## src/rtl/alu_cmd_sequencer.sv

```systemverilog
// Collects operand A, operand B and opcode from a word stream, drives the ALU
// and returns its result over a valid/ready handshake.
module alu_cmd_sequencer #(
    parameter int NB_DATA     = 8,
    parameter int NB_OPERADOR = 6
) (
    input  logic                   i_clock,
    input  logic                   i_reset_n,
    input  logic [NB_DATA-1:0]     i_rx_data,
    input  logic                   i_rx_valid,
    output logic [NB_DATA-1:0]     o_dato_a,
    output logic [NB_DATA-1:0]     o_dato_b,
    output logic [NB_OPERADOR-1:0] o_operador,
    input  logic [NB_DATA-1:0]     i_resultado,
    output logic [NB_DATA-1:0]     o_tx_data,
    output logic                   o_tx_valid,
    input  logic                   i_tx_ready,
    output logic                   o_busy,
    output logic                   o_error
);

    if (NB_DATA < NB_OPERADOR) begin : g_width_check
        $error("NB_DATA must be at least NB_OPERADOR");
    end

    typedef logic [NB_OPERADOR-1:0] op_t;

    localparam op_t OP_ADD = op_t'(6'b100000);
    localparam op_t OP_SUB = op_t'(6'b100010);
    localparam op_t OP_AND = op_t'(6'b100100);
    localparam op_t OP_OR  = op_t'(6'b100101);
    localparam op_t OP_XOR = op_t'(6'b100110);
    localparam op_t OP_NOR = op_t'(6'b100111);
    localparam op_t OP_SRA = op_t'(6'b000011);
    localparam op_t OP_SRL = op_t'(6'b000010);

    typedef enum logic [2:0] {
        GET_A,
        GET_B,
        GET_OP,
        EXEC,
        SEND
    } state_t;

    state_t              state_q;
    logic [NB_DATA-1:0]  dato_a_q;
    logic [NB_DATA-1:0]  dato_b_q;
    op_t                 op_q;
    logic [NB_DATA-1:0]  tx_data_q;
    logic                tx_valid_q;
    logic                busy_q;
    logic                error_q;

    op_t  rx_op;
    logic op_legal;

    assign rx_op = i_rx_data[NB_OPERADOR-1:0];

    always_comb begin
        op_legal = 1'b0;
        case (rx_op)
            OP_ADD, OP_SUB, OP_AND, OP_OR,
            OP_XOR, OP_NOR, OP_SRA, OP_SRL: op_legal = 1'b1;
            default:                        op_legal = 1'b0;
        endcase
    end

    // Words arriving in EXEC/SEND fall through untouched: there is no rx ready.
    always_ff @(posedge i_clock or negedge i_reset_n) begin
        if (!i_reset_n) begin
            state_q    <= GET_A;
            dato_a_q   <= '0;
            dato_b_q   <= '0;
            op_q       <= '0;
            tx_data_q  <= '0;
            tx_valid_q <= 1'b0;
            busy_q     <= 1'b0;
            error_q    <= 1'b0;
        end else begin
            error_q <= 1'b0;
            unique case (state_q)
                GET_A: begin
                    if (i_rx_valid) begin
                        dato_a_q <= i_rx_data;
                        state_q  <= GET_B;
                    end
                end
                GET_B: begin
                    if (i_rx_valid) begin
                        dato_b_q <= i_rx_data;
                        state_q  <= GET_OP;
                    end
                end
                GET_OP: begin
                    if (i_rx_valid) begin
                        if (op_legal) begin
                            op_q    <= rx_op;
                            busy_q  <= 1'b1;
                            state_q <= EXEC;
                        end else begin
                            error_q <= 1'b1;
                            state_q <= GET_A;
                        end
                    end
                end
                EXEC: begin
                    tx_data_q  <= i_resultado;
                    tx_valid_q <= 1'b1;
                    state_q    <= SEND;
                end
                SEND: begin
                    if (i_tx_ready) begin
                        tx_valid_q <= 1'b0;
                        busy_q     <= 1'b0;
                        state_q    <= GET_A;
                    end
                end
                default: state_q <= GET_A;
            endcase
        end
    end

    assign o_dato_a   = dato_a_q;
    assign o_dato_b   = dato_b_q;
    assign o_operador = op_q;
    assign o_tx_data  = tx_data_q;
    assign o_tx_valid = tx_valid_q;
    assign o_busy     = busy_q;
    assign o_error    = error_q;

endmodule

```

## config.mk

```make
export PLATFORM = asap7
export DESIGN_NAME = alu_cmd_sequencer
export DESIGN_NICKNAME = d
export VERILOG_FILES = /design/src/rtl/alu_cmd_sequencer.sv
export SDC_FILE = /design/constraint.sdc
export NUM_CORES = 1
export LEC_CHECK = 0
export ABC_AREA = 1
export ABC_CLOCK_PERIOD_IN_PS = 240
export BUFFER_PORTS_ARGS = -buffer_cell BUFx2_ASAP7_75t_R
export CORE_MARGIN = 1
export CORE_UTILIZATION = 53
export CORNER = TC
export DETAILED_ROUTE_END_ITERATION = 16
export GPL_TIMING_DRIVEN = 0
export MAX_ROUTING_LAYER = M5
export PLACE_DENSITY = 0.81
export SLEW_MARGIN = 15
export SYNTH_ARGS = -nofsm -noshare
export SYNTH_HDL_FRONTEND = slang
export SYNTH_SLANG_ARGS = --single-unit
```

## constraint.sdc

```tcl
# times in ps, capacitances in fF
create_clock -name i_clock -period 240 [get_ports i_clock]
set_input_delay 12 -clock i_clock [delete_from_list [all_inputs] [get_ports i_clock]]
set_output_delay 12 -clock i_clock [all_outputs]
set_load 2 [all_outputs]
```

## asap7_excerpts/config.mk

```make
# Excerpt of asap7/config.mk
# A value set with ?= is a default, which the design's own settings replace.
export DONT_USE_CELLS          = *x1p*_ASAP7* *xp*_ASAP7*
export DONT_USE_CELLS          += SDF* ICG*
export IO_PLACER_H             ?= M4
export IO_PLACER_V             ?= M5
export MIN_ROUTING_LAYER       ?= M2
export MIN_CLK_ROUTING_LAYER   ?= M4
export MAX_ROUTING_LAYER       ?= M7
```

## asap7_excerpts/tech.lef

```lef
# Excerpt of asap7/lef/asap7_tech_1x_201209.lef
LAYER M1
  TYPE ROUTING ;
  DIRECTION VERTICAL ;
  PITCH 0.036 ;
  WIDTH 0.018 ;
END M1
LAYER M2
  TYPE ROUTING ;
  DIRECTION HORIZONTAL ;
  WIDTH 0.018 ;
  PITCH 0.045 0.036 ;
END M2
LAYER M3
  TYPE ROUTING ;
  DIRECTION VERTICAL ;
  PITCH 0.036 ;
  WIDTH 0.018 ;
END M3
LAYER M4
  TYPE ROUTING ;
  DIRECTION HORIZONTAL ;
  PITCH 0.048 ;
  WIDTH 0.024 ;
END M4
LAYER M5
  TYPE ROUTING ;
  DIRECTION VERTICAL ;
  PITCH 0.048 ;
  WIDTH 0.024 ;
END M5
LAYER M6
  TYPE ROUTING ;
  DIRECTION HORIZONTAL ;
  PITCH 0.064 ;
  WIDTH 0.032 ;
END M6
LAYER M7
  TYPE ROUTING ;
  DIRECTION VERTICAL ;
  PITCH 0.064 ;
  WIDTH 0.032 ;
  TYPE ROUTING ;
  DIRECTION VERTICAL ;
END M7
# Excerpt of asap7/lef/asap7sc7p5t_28_R_1x_220121a.lef
SITE asap7sc7p5t
  CLASS CORE ;
  SIZE 0.054 BY 0.270 ;
END asap7sc7p5t
```

## asap7_excerpts/setRC.tcl

```tcl
# Excerpt of asap7/setRC.tcl
# Resistance in kohm and capacitance in fF, per um of wire. Final timing uses extracted values instead.
set_layer_rc -layer M2 -resistance 4.62311E-02 -capacitance 1.84542E-01
set_layer_rc -layer M3 -resistance 3.63251E-02 -capacitance 1.53955E-01
set_layer_rc -layer M4 -resistance 2.03083E-02 -capacitance 1.89434E-01
set_layer_rc -layer M5 -resistance 1.93005E-02 -capacitance 1.71593E-01
set_layer_rc -layer M6 -resistance 1.18619E-02 -capacitance 1.76146E-01
set_layer_rc -layer M7 -resistance 1.25311E-02 -capacitance 1.47030E-01
set_wire_rc -signal -resistance 3.23151E-02 -capacitance 1.73323E-01
set_wire_rc -clock -resistance 5.13971E-02 -capacitance 1.44549E-01
```

## asap7_excerpts/cells.lib

```liberty
/* Excerpt of the cell library that the flow read, with its values unchanged. Cells: for some kinds
   of gate, the type with the most total area after synthesis (run 1). It also covers part of the
   worst setup path after layout (run 1). Delay tables are given for some arcs of that path, cut to
   the rows and columns near its slews and loads. Units and nominal conditions, the same in each
   file, are given once. Other cells, attributes and tables are omitted. */
/* asap7/lib/NLDM/asap7sc7p5t_AO_RVT_TT_nldm_211120.lib.gz */
library (asap7sc7p5t_AO_RVT_TT_nldm_211120) {
  delay_model : table_lookup;
  capacitive_load_unit (1,ff);
  leakage_power_unit : "1pW";
  time_unit : "1ps";
  voltage_unit : "1V";
  nom_temperature : 25;
  nom_voltage : 0.7;
  operating_conditions (PVT_0P7V_25C) {
    process : 1;
    temperature : 25;
    voltage : 0.7;
  }
  lu_table_template (delay_template_7x7_x1) {
    variable_1 : input_net_transition;
    variable_2 : total_output_net_capacitance;
  }
  cell (AO21x1_ASAP7_75t_R) {
    area : 0.08748;
    leakage_power () {
      value : 121.333;
    }
    pin (Y) {
      direction : output;
      function : "(A1 * A2) + (B)";
      timing () {
        related_pin : "A2";
        timing_sense : positive_unate;
        timing_type : combinational;
        cell_rise (delay_template_7x7_x1) {
          index_1 ("20, 40, 80");
          index_2 ("0.72, 1.44");
          values ( \
            "21.2231, 24.5057", \
            "25.2341, 28.6033", \
            "30.7877, 34.2057" \
          );
        }
      }
    }
    pin (A1) {
      direction : input;
      capacitance : 0.556025;
    }
    pin (A2) {
      direction : input;
      capacitance : 0.57002;
    }
    pin (B) {
      direction : input;
      capacitance : 0.570737;
    }
  }
}
/* asap7/lib/NLDM/asap7sc7p5t_INVBUF_RVT_TT_nldm_220122.lib.gz */
library (asap7sc7p5t_INVBUF_RVT_TT_nldm_211120) {
  lu_table_template (delay_template_7x7_x1) {
    variable_1 : input_net_transition;
    variable_2 : total_output_net_capacitance;
  }
  cell (BUFx4f_ASAP7_75t_R) {
    area : 0.11664;
    pin (Y) {
      direction : output;
      function : "A";
      timing () {
        related_pin : "A";
        timing_sense : positive_unate;
        timing_type : combinational;
        cell_rise (delay_template_7x7_x1) {
          index_1 ("20, 40");
          index_2 ("5.76, 11.52, 23.04");
          values ( \
            "24.7324, 30.7449, 42.3014", \
            "29.9432, 36.0322, 47.7255" \
          );
        }
      }
    }
    pin (A) {
      direction : input;
      capacitance : 1.00419;
    }
  }
  cell (INVx1_ASAP7_75t_R) {
    area : 0.04374;
    leakage_power () {
      value : 51.1588;
    }
    pin (Y) {
      direction : output;
      function : "!A";
    }
    pin (A) {
      direction : input;
      capacitance : 0.619928;
    }
  }
}
/* asap7/lib/NLDM/asap7sc7p5t_SEQ_RVT_TT_nldm_220123.lib */
library (asap7sc7p5t_SEQ_RVT_TT_nldm_220123) {
  lu_table_template (delay_template_7x7) {
    variable_1 : input_net_transition;
    variable_2 : total_output_net_capacitance;
  }
  cell (DFFASRHQNx1_ASAP7_75t_R) {
    area : 0.37908;
    leakage_power () {
      value : 288.555;
    }
    pin (QN) {
      direction : output;
      function : "IQN";
      timing () {
        related_pin : "CLK";
        timing_sense : non_unate;
        timing_type : rising_edge;
        cell_fall (delay_template_7x7) {
          index_1 ("10, 20, 40, 80");
          index_2 ("5.76, 11.52");
          values ( \
            "82.3745, 103.994", \
            "85.7377, 107.359", \
            "91.4094, 113.046", \
            "99.6339, 121.274" \
          );
        }
      }
    }
    pin (CLK) {
      direction : input;
      capacitance : 0.462899;
    }
    pin (D) {
      direction : input;
      capacitance : 0.561679;
    }
    pin (RESETN) {
      direction : input;
      capacitance : 0.73979;
    }
    pin (SETN) {
      direction : input;
      capacitance : 1.07945;
    }
    ff (IQN,IQNN) {
      clear : "!SETN";
      clocked_on : "CLK";
      next_state : "!D";
      preset : "!RESETN";
    }
  }
}
/* asap7/lib/NLDM/asap7sc7p5t_SIMPLE_RVT_TT_nldm_211120.lib.gz */
library (asap7sc7p5t_SIMPLE_RVT_TT_nldm_211120) {
  lu_table_template (delay_template_7x7_x1) {
    variable_1 : input_net_transition;
    variable_2 : total_output_net_capacitance;
  }
  cell (NAND2x2_ASAP7_75t_R) {
    area : 0.1458;
    pin (Y) {
      direction : output;
      function : "(!A) + (!B)";
      timing () {
        related_pin : "B";
        timing_sense : negative_unate;
        timing_type : combinational;
        cell_rise (delay_template_7x7_x1) {
          index_1 ("10, 20, 40, 80, 160");
          index_2 ("2.88, 5.76, 11.52");
          values ( \
            "13.3457, 19.2224, 30.8196", \
            "16.9193, 22.8014, 34.3481", \
            "22.6464, 30.0821, 42.0118", \
            "30.8978, 40.9095, 56.0028", \
            "42.5444, 56.2274, 77.4247" \
          );
        }
      }
    }
    pin (A) {
      direction : input;
      capacitance : 1.92205;
    }
    pin (B) {
      direction : input;
      capacitance : 2.03952;
    }
  }
  cell (NOR2x2_ASAP7_75t_R) {
    area : 0.1458;
    pin (Y) {
      direction : output;
      function : "(!A * !B)";
      timing () {
        related_pin : "B";
        timing_sense : negative_unate;
        timing_type : combinational;
        cell_fall (delay_template_7x7_x1) {
          index_1 ("20, 40");
          index_2 ("2.88, 5.76, 11.52");
          values ( \
            "14.945, 20.0166, 29.4381", \
            "19.7415, 26.3428, 36.6075" \
          );
        }
      }
    }
    pin (A) {
      direction : input;
      capacitance : 1.93079;
    }
    pin (B) {
      direction : input;
      capacitance : 2.05083;
    }
  }
}
```

The excerpt's cells in the synthesized netlist (run 1)
{"cell_type": "DFFASRHQNx1", "count": 36, "total_area_um2": 13.647}
{"cell_type": "AO21x1", "count": 26, "total_area_um2": 2.274}
{"cell_type": "INVx1", "count": 39, "total_area_um2": 1.706}
{"cell_type": "NAND2x2", "count": 5, "total_area_um2": 0.729}
{"cell_type": "NOR2x2", "count": 3, "total_area_um2": 0.437}
{"cell_type": "BUFx4f", "count": 1, "total_area_um2": 0.117}
{"cell_type": "types not in the excerpt (16)", "count": 70, "total_area_um2": 7.042}
{"cell_type": "total", "count": 180, "total_area_um2": 25.952}

Cell delays on the worst setup path of the routed design (run 1)
Loads are pin plus wire capacitance. Wire resistance can move a delay away from a plain table lookup.
{"block": "layout_path_start", "path_type": "register to register", "launch_clock_arrival_ps": 49.2}
{"cell_type": "DFFASRHQNx1", "pins": "CLK -> QN", "edges": "rise -> fall", "wire_delay_in_ps": 0.0, "input_slew_ps": 28.6, "output_load_fF": 6.73, "arc_delay_ps": 91.6, "t_out_ps": 140.9}
{"cell_type": "NAND2x2", "pins": "B -> Y", "edges": "fall -> rise", "wire_delay_in_ps": 0.3, "input_slew_ps": 64.6, "output_load_fF": 3.46, "arc_delay_ps": 29.4, "t_out_ps": 170.6}
{"cell_type": "NOR2x2", "pins": "B -> Y", "edges": "rise -> fall", "wire_delay_in_ps": 0.3, "input_slew_ps": 32.7, "output_load_fF": 6.06, "arc_delay_ps": 24.4, "t_out_ps": 195.4}
{"cell_type": "NAND2x2", "pins": "B -> Y", "edges": "fall -> rise", "wire_delay_in_ps": 0.3, "input_slew_ps": 28.6, "output_load_fF": 3.31, "arc_delay_ps": 20.2, "t_out_ps": 215.9}
{"cell_type": "BUFx4f", "pins": "A -> Y", "edges": "rise -> rise", "wire_delay_in_ps": 0.2, "input_slew_ps": 26.8, "output_load_fF": 8.21, "arc_delay_ps": 28.7, "t_out_ps": 244.8}
{"cell_type": "AO21x1", "pins": "A2 -> Y", "edges": "rise -> rise", "wire_delay_in_ps": 0.5, "input_slew_ps": 23.3, "output_load_fF": 1.06, "arc_delay_ps": 23.4, "t_out_ps": 268.7}
{"block": "layout_capture", "arrival_ps": 268.9, "t_required_ps": 273.7, "path_slack_ps": 4.8}

==> results of run 1 <==
-- where the power goes --
group	switching (mW)	internal, mW	total, mW	leakage, nW
clock	0.0530	0.0428	0.0958	0.716
sequential	0.0401	0.262	0.302	5.91
combinational	0.215	0.184	0.399	17.3
-- layout make-up --
| cell class | count | area share, % |
|---|---|---|
| multi-input combinational | 93 | 26.7 |
| sequential | 36 | 38.3 |
| tap | 50 | 4.10 |
| clock buffer | 7 | 1.80 |
| tie | 36 | 4.42 |
| timing repair buffer | 81 | 16.7 |
| inverter | 44 | 5.78 |
| buffer | 6 | 2.17 |
-- final timing paths --
kind                                             start                       to  slack [ps]  cells past startpoint
min in group i_clock                        i_tx_ready       o_busy$_DFFE_PN0P_           4                      5
worst max register to register  state_q[1]$_DFFE_PN0P_  o_dato_a[4]$_DFFE_PN0P_           5                      5
worst max-delay path            state_q[1]$_DFFE_PN0P_  o_dato_a[4]$_DFFE_PN0P_           5                      5
worst min-delay path                         i_reset_n   state_q[0]$_DFFE_PN0P_           2                      2
worst min register to register      o_busy$_DFFE_PN0P_       o_busy$_DFFE_PN0P_          59                      1
max in group asynchronous                    i_reset_n  o_dato_b[1]$_DFFE_PN0P_         204                      2
-- flip-flops by register name, indices dropped and copies added (netlist names) --
name	cells
o_busy	1
o_dato_a	8
o_dato_b	8
o_error	1
o_operador	6
o_tx_data	8
o_tx_valid	1
state_q	3
-- what timing repair did --
action	CTS	global route
hold endpoints to repair	62	0
hold buffers	26	0
setup buffers	0	3
setup endpoints to repair	0	18
gates resized for setup	0	2
-- worst max-delay path: cells and delay by family, from the launching register on --
| kind | cells | cell delay (ps) |
|---|---|---|
| buf+inv | 1 | 29 |
| simple gates | 3 | 74 |
| flops | 1 | 92 |
| compound gates | 1 | 23 |
-- cells by family after synthesis --
| family | after synthesis |
|---|---|
| other | 1 |
| AND/OR/NAND/NOR | 59 |
| buffers and inverters | 50 |
| AO/OA/AOI/OAI | 34 |
| flip-flops | 36 |
-- through the flow --
stage	total power, mW	hold slack, ps	cells	utilization [%]
after floorplan	0.581	-9.16	215	-
after global placement	0.684	36.5	317	69.6
after detailed placement	0.689	36.9	317	69.6
after CTS	0.790	0.640	350	75.0
after global routing	0.830	3.12	353	75.7
final	0.797	1.60	353	75.7
-- synthesized netlist by cell type, drive strengths merged --
master | instances | area share [%]
AND2 | 2 | 0.67
AND3 | 14 | 5.6
AO21 | 26 | 8.8
AOI21 | 3 | 1.3
BUF | 6 | 2.8
DFFASRHQN | 36 | 53
INV | 44 | 7.9
NAND2 | 16 | 6.5
NAND3 | 6 | 3.7
NOR2 | 21 | 7.8
OA21 | 1 | 0.39
OAI21 | 4 | 1.8
TIEHI | 1 | 0.17
-- routing by layer --
metal	up-vias	track usage [%]	part of all wire, %
M3	133	16.8	49
M5	0	4.18	8.9
M4	39	2.52	11
M7	-	-	0
M2	984	16.4	31
M1	751	-	-
M6	0	-	0
==> impl_results.md, run 1 <==
* Fmax at between 4000 and 5000 MHz
* Xor/xnor cell area share of the yosys netlist at 0%
* Chip Width at between 8 and 9 um
* Core area at approximately 47 um^2
* Max VDD drop at between 0.004 and 0.005 V
* Pre-antenna DRT Iters at 2
* Slowest CP cell: DFFASRHQNx1
* M4 wire length at around 53 um
* Worst path cell trace: NAND2x2 > NOR2x2 > NAND2x2 > BUFx4f > AO21x1
* Fin crit share at a little over nine tenths
* Slew @ Worst Pin at 153 ps
* Adder-cell area share of the yosys netlist at 0%
* Cell repeated most along the worst path: NAND2x2
* TritonCTS Sinks at 36
* Status: complete, no violations
* Hold/Removal Path Class: in2async
* Slew Limit Fails at 0
* Pin count of the biggest net entering global routing at 37
* CTS Buffer Depth at 2
* Port bufs at 52
* WP data required at about 270 ps
* CTS tree: done
* Post-Route WL at slightly below 500 um
* Synth warn at 1
* Floorplan row count at 25
* Wire per inst at ~1.4 um
* GRT overflow at 0
* Clk root buf: BUFx2
* IO Pins at 53
* H-Tree Depth at 2
* Static Leakage at between 20 and 25 nW
* Final net count at approximately 320
* DR vias/cell at 5.40
* Dpl cell area at 32.7 um^2
* Dpl hpwl at approximately 350 um
* Pwr Density at around 22,000 mW/mm^2
* Slowest stage delay, CP at between 90 and 100 ps
* DRC Markers at 0
* Share of layout cells above drive strength 1 at a little under two fifths
* DIE HEIGHT at between 8 and 9 um
* Reg clk slew, reported paths at a little over 30 ps
* Crit-path max FO at 10
* Syn Inst Count at 180
* Largest family of logic cells by synthesized area: simple AND/OR/NAND/NOR gates
* Routed length on M3 at about 230 um
* Sequential share of the synthesized area at 52.6%
* Setup WS post-layout at 4.84 ps
* Synth Register Bits at 36
* Area Overhead vs Synth at 37.1%
* Worst Setup End Kind: flip-flop
* 1st-iter DRT viols at 31
* Footprint of the multi-input gates at 9.49 um^2
* Synth cell types at 22
* Commonest non-fill, non-tap cell in the layout: BUFx2
* Worst relative slew slack at 52.3%
* Design Area, Final at approximately 36 um^2
* Post-route ant nets at 0
* Most frequent cells in the layout: 85 x BUFx2, 39 x INVx1, 36 x DFFASRHQNx1, 36 x TIEHIx1, 26 x AO21x1
* Fin crit period at between 200 and 250 ps
* Diodes inserted at 0
* Die area at around 80 um^2
* Vias at 1,907
* RePlAce Congestion at 0.557
* Post-Place Worst Slack at about 3.1 ps
* Routed length on M2 at roughly 150 um
* Total GRT Usage at 10.6%
* Vias in the first global route at ~1,900
* Synth Cell Area at 26.0 um^2
* Mean Syn Cell Area at between 0.1 and 0.15 um^2
* Complex-gate fraction of the synthesized area at 12.3%
* Fill cell count at around 260
* Crit start category: flip-flop
* # setup viols final at 0
* Setup TNS at 0 ps
* Critical Path AT at about 270 ps
* Hold Fails Final Rpt at 0
* First-pass GRT wire length at 823 um
* Worst skew pair latency at 50 ps
* CTS buffer count at 5
* Clock Skews at roughly 4.5 ps
* Area taken by flip-flops and latches at between 10 and 15 um^2
* Simple-gate share of the synthesized area at approximately a quarter
* Initial Util at a little under three fifths
* Max Cap Violations at 0
* Setup Crit Path Kind: reg2reg
No activity file was read; power rests on OpenSTA's default activity.
==> run 2: changes to the inputs <==
Settings changed: CAP_MARGIN from default to 40, CORE_ASPECT_RATIO from default to 1.5, SLEW_MARGIN 15 to 20.
==> impl_results.md, run 2 (synthesis results as in run 1) <==
* Max Cap Violations at 0 (unchanged)
* DIE HEIGHT at 10.6 um (+17%)
* Most frequent cells in the layout: 85 x BUFx2, 39 x INVx1, 36 x DFFASRHQNx1, 36 x TIEHIx1, 26 x AO21x1
* RePlAce Congestion at 0.503 (-9.6%)
* GRT overflow at 0 (unchanged)
* Worst skew pair latency at 50 ps (about the same)
* Dpl hpwl at 343 um (-1.2%)
* Setup WS post-layout at 6.75 ps (+1.91 ps)
* CTS Buffer Depth at 2 (unchanged)
* Fill cell count at 259 (+0.39%)
* Clock Skews at 4.26 ps (-0.217 ps)
* Slew Limit Fails at 0 (unchanged)
* Register-to-Register Path Depth at 5 (unchanged)
* R2R Path Start: state_q[0]$_DFFE_PN0P_
* Hold Fails Final Rpt at 5 (+5)
* R2R Path End: o_tx_data[6]$_DFFE_PN0P_
* Static Leakage at 24.3 nW (+1.6%)
* Setup Crit Path Kind: reg2reg
* Worst Hold Margin at -1.13 ps (-2.74 ps)
* Violated checks: negative hold slack
* WP data required at 274 ps (about the same)
* Crit start category: flip-flop
* Share of layout cells above drive strength 1 at 37.6% (+0.62 points)
* Die area at 81.5 um^2 (+0.72%)
* Post-Place Worst Slack at 0.369 ps (-2.77 ps)
* Pwr Density at 22,400 mW/mm^2 (-0.14%)
* RSZ-0062 raised after global routing: false
* 1st-iter DRT viols at 30 (-3.2%)
* Fin crit period at 233 ps (-1.91 ps)
* Area Overhead vs Synth at 39.7%
* Max VDD drop at 0.0118 V (+190%)
* Commonest non-fill, non-tap cell in the layout: BUFx2
* Total GRT Usage at 10.2% (-0.46 points)
* Post-CTS resize count at 0 (unchanged)
* Util after Layout at 76.4% (+0.72 points)
* DRC Markers at 0 (unchanged)
* H-Tree Depth at 2 (unchanged)
* Post-Route WL at 476 um (-1.0%)
* # setup viols final at 0 (unchanged)
* TritonCTS Sinks at 36 (unchanged)
* Diodes inserted at 0 (unchanged)
* Clk root buf: BUFx2
* Pre-antenna DRT Iters at 2 (unchanged)
* IO Pins at 53 (unchanged)
* Fmax at 4290 MHz (+0.82%)
* Setup slack, reg-to-reg at 7 ps (+2 ps)
* Fin crit share at 97.2% (-0.80 points)
* Final net count at 326 (+0.93%)
* Core area at 47.5 um^2 (+0.93%)
* Slew @ Worst Pin at 156 ps (+3.01 ps)
* Pin count of the biggest net entering global routing at 37 (unchanged)
* Floorplan row count at 31 (+24%)
* Worst relative slew slack at 51.3% (-0.94 points)
* Setup TNS at 0 ps (unchanged)
* DR vias/cell at 5.07 (-6.2%)
* Port bufs at 52 (unchanged)
* Vias in the first global route at 1,916 (-0.57%)
* Post-route ant nets at 0 (unchanged)
* Reg clk slew, reported paths at 29 ps (-2 ps)
* Worst Setup End Kind: flip-flop
* Chip Width at 7.71 um (-14%)
* Initial Util at 54.7% (-0.51 points)
* CTS buffer count at 5 (unchanged)
* First-pass GRT wire length at 817 um (-0.73%)
* CTS tree: done
* Hold/Removal Path Class: in2async
* Vias at 1,865 (-2.2%)
* Critical Path AT at 267 ps (-2 ps)
* Crit-path max FO at 10 (unchanged)
* Status: finished, violations left
* Wire per inst at 1.29 um (-5.1%)
-- run 2: cell types whose count changed in the layout (fill, tap and decap cells not counted) --
cell	change
BUFx10	-1
BUFx3	+2
BUFx8	+2
-- run 2: what timing repair did --
item,CTS,global route
endpoints found under the hold margin,62,0
setup buffers,3,2
hold buffers,27,0
setup endpoints to repair,10,16
-- run 2: critical path, stage by stage (launching register included) --
cell and delay [ps]:
DFFASRHQNx1 86, INVx2 22, AND3x1 28, BUFx3 31
BUFx6f 28, AO21x1 21
-- run 2: how the worst max path moves through the flow --
stage,from,to,slack [ps],depth (start not counted)
after global routing,state_q[0]$_DFFE_PN0P_,o_tx_data[4]$_DFFE_PN0P_,0.6,5
after CTS,state_q[0]$_DFFE_PN0P_,o_tx_data[1]$_DFFE_PN0P_,4,5
after floorplan,state_q[2]$_DFFE_PN0P_,o_operador[0]$_DFFE_PN0P_,14,7
final,state_q[0]$_DFFE_PN0P_,o_tx_data[6]$_DFFE_PN0P_,7,5
after global placement,state_q[2]$_DFFE_PN0P_,o_operador[1]$_DFFE_PN0P_,4,7
after detailed placement,state_q[2]$_DFFE_PN0P_,o_operador[2]$_DFFE_PN0P_,0.4,7
-- run 2: report_power, final --
| part | switching, mW | total, mW | internal, mW |
|---|---|---|---|
| logic | 0.220 | 0.410 | 0.190 |
| registers | 0.0361 | 0.298 | 0.262 |
| clock network | 0.0535 | 0.102 | 0.0490 |
| total | 0.310 | 0.811 | 0.501 |
-- run 2: layout make-up --
type                            count  area (um^2)  area share (%)
Sequential cell                    36         13.6            37.6
Buffer                              6        0.714            1.97
Timing Repair Buffer               84         6.25            17.2
Tap cell                           62         1.81            4.99
Inverter                           44         2.06            5.67
Clock buffer                        7        0.714            1.97
Multi-Input combinational cell     93         9.49            26.2
Tie cell                           36         1.57            4.34
-- run 2: stage by stage --
step	instance area (um^2)	total power [mW]	std cells	hold WS, ps
2_1_floorplan	27.5	0.581	215	-9.16
5_1_grt	36.3	0.844	368	0.164
3_3_place_gp	33.1	0.684	329	36.6
6_report	36.3	0.811	368	-1.13
4_1_cts	36.1	0.807	366	0.817
3_5_place_dp	33.1	0.689	329	36.8
-- run 2: metal layers --
layer | global-route usage (%) | vias to the layer above | routed length, um
M1 | - | 757 | -
M2 | 14.5 | 962 | 151
M3 | 17.6 | 105 | 260
M4 | 2.62 | 41 | 36
M5 | 3.14 | 0 | 28
M6 | - | 0 | 0
M7 | - | - | 0
==> run 3: changes to the inputs <==
Settings changed: ABC_AREA 1 to default.
==> impl_results.md, run 3 <==
* Status: complete, no violations
* Diodes inserted at 0 (unchanged)
* Xor/xnor cell area share of the yosys netlist at 0% (unchanged)
* Clk root buf: BUFx2
* Post-CTS resize count at 0 (unchanged)
* Crit-path max FO at 6 (-4)
* Slew Limit Fails at 0 (unchanged)
* Complex-gate fraction of the synthesized area at 15.4% (+3.1 points)
* Pre-antenna DRT Iters at 3 (+1)
* Async SR Flop Fraction at 100% (unchanged)
* Reg clk slew, reported paths at 34 ps (+5 ps)
* Worst path cell trace: NAND2x1 > OR4x2 > AO21x2 > AOI21x1
* 1st-iter DRT viols at 49 (+63%)
* CTS Buffer Depth at 2 (unchanged)
* Port bufs at 52 (unchanged)
* Top-count cell post-synth: INVx1
* Worst Setup End Kind: flip-flop
* Worst relative slew slack at 51.7% (+0.37 points)
* DRC Markers at 0 (unchanged)
* Register-to-Register Path Depth at 4 (-1)
* Commonest non-fill, non-tap cell in the layout: BUFx2
* Slew @ Worst Pin at 155 ps (-1.19 ps)
* Fin crit share at 97.5% (+0.35 points)
* TritonCTS Sinks at 36 (unchanged)
* GRT overflow at 0 (unchanged)
* Layout Cells excl Fill at 360 (-2.2%)
* Sequential share of the synthesized area at 55.6% (+3.0 points)
* WP buf/inv at 0 (-3)
* DIE HEIGHT at 10.3 um (-2.2%)
* Delay-heaviest family, CP: simple AND/OR/NAND/NOR gates
* Final net count at 319 (-2.1%)
* Slowest CP cell: DFFASRHQNx1
* Wire per inst at 1.33 um (+2.9%)
* R2R Path Start: state_q[2]$_DFFE_PN0P_
* Synth Register Bits at 36 (unchanged)
* Total GRT Usage at 10.2% (about the same)
* CTS buffer count at 5 (unchanged)
* Post-synth top area cell: DFFASRHQNx1
* Setup Crit Path Kind: reg2reg
* # setup viols final at 0 (unchanged)
* H-Tree Depth at 2 (unchanged)
* R2R Path End: o_operador[0]$_DFFE_PN0P_
* Predominant post-synthesis flop cell: DFFASRHQNx1
* Worst path depth at 4 (-1)
* RePlAce Congestion at 0.542 (+7.6%)
* CTS tree: done
* Clock Skews at 4.83 ps (+0.569 ps)
* Chip Width at 7.56 um (-2.0%)
* Area fraction of the dominant cell type after synthesis at 55.6% (+3.0 points)
* Max VDD drop at 0.0128 V (+8.5%)
* Vias in the first global route at 1,893 (-1.2%)
* Placed insts at 319 (-3.0%)
* Share of layout cells above drive strength 1 at 37.0% (-0.58 points)
* RSZ-0062 raised after global routing: false
* Die area at 78.1 um^2 (-4.2%)
* CP Launch Point: state_q[2]$_DFFE_PN0P_
* Area Overhead vs Synth at 41.7%
* WP data required at 272 ps (-2 ps)
* Top post-synthesis cells by area: DFFASRHQNx1 56%, AO21x1 8.9%, INVx1 7.3%, NOR2x1 5.3%, AND4x1 5.0%
* Simple-gate share of the synthesized area at 17.2% (-7.0 points)
* Pwr Density at 24,000 mW/mm^2 (+7.2%)
* Synth warn at 1 (unchanged)
* Post-Route WL at 479 um (+0.63%)
* Crit start category: flip-flop
* Adder-cell area share of the yosys netlist at 0% (unchanged)
* Most frequent cells in the layout: 94 x BUFx2, 41 x INVx1, 36 x DFFASRHQNx1, 36 x TIEHIx1, 25 x AO21x1
* Hold Fails Final Rpt at 0 (-5)
* First-pass GRT wire length at 813 um (-0.49%)
* Fin crit period at 234 ps (+0.843 ps)
* DR vias/cell at 5.30 (+4.6%)
* Slowest stage delay, CP at 77 ps (-9 ps)
* CP endpoint: o_operador[0]$_DFFE_PN0P_
* Dpl hpwl at 340 um (-0.90%)
* Setup TNS at 0 ps (unchanged)
* Mean Syn Cell Area at 0.143 um^2 (-1.1%)
* Syn Inst Count at 172 (-4.4%)
* Synth Cell Area at 24.5 um^2 (-5.4%)
* Fmax at 4270 MHz (-0.36%)
* Setup slack, reg-to-reg at 6 ps (about the same)
* Floorplan row count at 30 (-3.2%)
* Static Leakage at 22.8 nW (-6.3%)
* Largest family of logic cells by synthesized area: simple AND/OR/NAND/NOR gates
* Hold/Removal Path Class: in2reg
* Synth cell types at 23 (+4.5%)
* Worst hold start: i_rx_valid
* Vias at 1,909 (+2.4%)
* Core area at 44.6 um^2 (-6.0%)
* Top cell types by occurrence after synthesis: 41 x INVx1, 36 x DFFASRHQNx1, 25 x AO21x1, 15 x NOR2x1, 12 x AND4x1
* IO Pins at 53 (unchanged)
* Pin count of the biggest net entering global routing at 37 (unchanged)
* Worst skew pair latency at 51 ps (about the same)
* Max Cap Violations at 0 (unchanged)
* Post-route ant nets at 0 (unchanged)
* Initial Util at 55.0% (+0.32 points)
* Critical Path AT at 266 ps (about the same)
-- run 3: changes by cell type after synthesis, moves of 3 or more --
| cell | before | now |
|---|---|---|
| AND3x1 | 12 | 0 |
| AND4x1 | 0 | 12 |
| AOI21x1 | 3 | 6 |
| BUFx2 | 1 | 6 |
| NAND2x1 | 11 | 2 |
| NAND2x2 | 5 | 0 |
| NAND3x1 | 6 | 0 |
| NOR2x1 | 18 | 15 |
| NOR2x2 | 3 | 0 |
| OR3x1 | 0 | 8 |
-- run 3: how the worst min path moves through the flow --
stage	end	depth (start not counted)
floorplan	o_busy$_DFFE_PN0P_	0
global placement	o_dato_a[6]$_DFFE_PN0P_	2
detailed placement	o_dato_b[7]$_DFFE_PN0P_	2
CTS	o_operador[4]$_DFFE_PN0P_	2
global route	o_error$_DFF_PN0_	3
finish	o_error$_DFF_PN0_	3
-- run 3: per-layer routing --
layer | global-route usage [%] | up-vias | routed length [um]
M5 | 3.79 | 0 | 31
M4 | 2.58 | 39 | 35
M6 | - | 0 | 0
M1 | - | 764 | -
M3 | 16.1 | 108 | 254
M2 | 15.7 | 998 | 157
M7 | - | - | 0
-- run 3: final cells by class --
| class | instances | area [um^2] |
|---|---|---|
| well taps | 60 | 1.75 |
| multi-input cells | 83 | 8.00 |
| clock buffers | 7 | 0.642 |
| fillers | 224 | 9.84 |
| flip-flops and latches | 36 | 13.6 |
| clock inverters | 1 | 0.0729 |
| inverters | 41 | 1.79 |
| tie cells | 36 | 1.57 |
| repair buffers | 85 | 6.24 |
| plain buffers | 11 | 1.05 |
-- run 3: report_power, final --
| part | total [mW] | internal, mW | switching [mW] |
|---|---|---|---|
| clock network | 0.102 | 0.0444 | 0.0574 |
| logic | 0.405 | 0.197 | 0.207 |
| registers | 0.327 | 0.279 | 0.0481 |
-- run 3: logic make-up after synthesis --
group / count (synthesis)
AOI/OAI and AO/OA: 38
buffers and inverters: 52
other: 1
DFF: 36
and+or+nand+nor: 45
-- run 3: stage by stage --
step           hold slack (ps)  area [um^2]  util, %  power (mW)  setup slack (ps)
3_3_place_gp              38.4         31.6     70.8       0.717             0.503
2_1_floorplan            -9.16         26.1        -       0.604              14.2
4_1_cts                  0.342         34.6     77.6       0.834              2.67
3_5_place_dp              38.6         31.6     70.8       0.721             0.333
6_report                  3.15         34.8     77.9       0.834              5.91
5_1_grt                   1.02         34.8     77.9       0.865            0.0595
-- run 3: worst min-delay path, stage by stage --
cell and delay (ps):
BUFx2 15, BUFx2 22, AND5x1 26
-- run 3: what timing repair did --
item	4_1_cts	5_1_grt
endpoints found under the hold margin	64	1
endpoints found under the setup margin	3	3
hold buffers	29	1
setup buffers	2	1
cloned	0	0
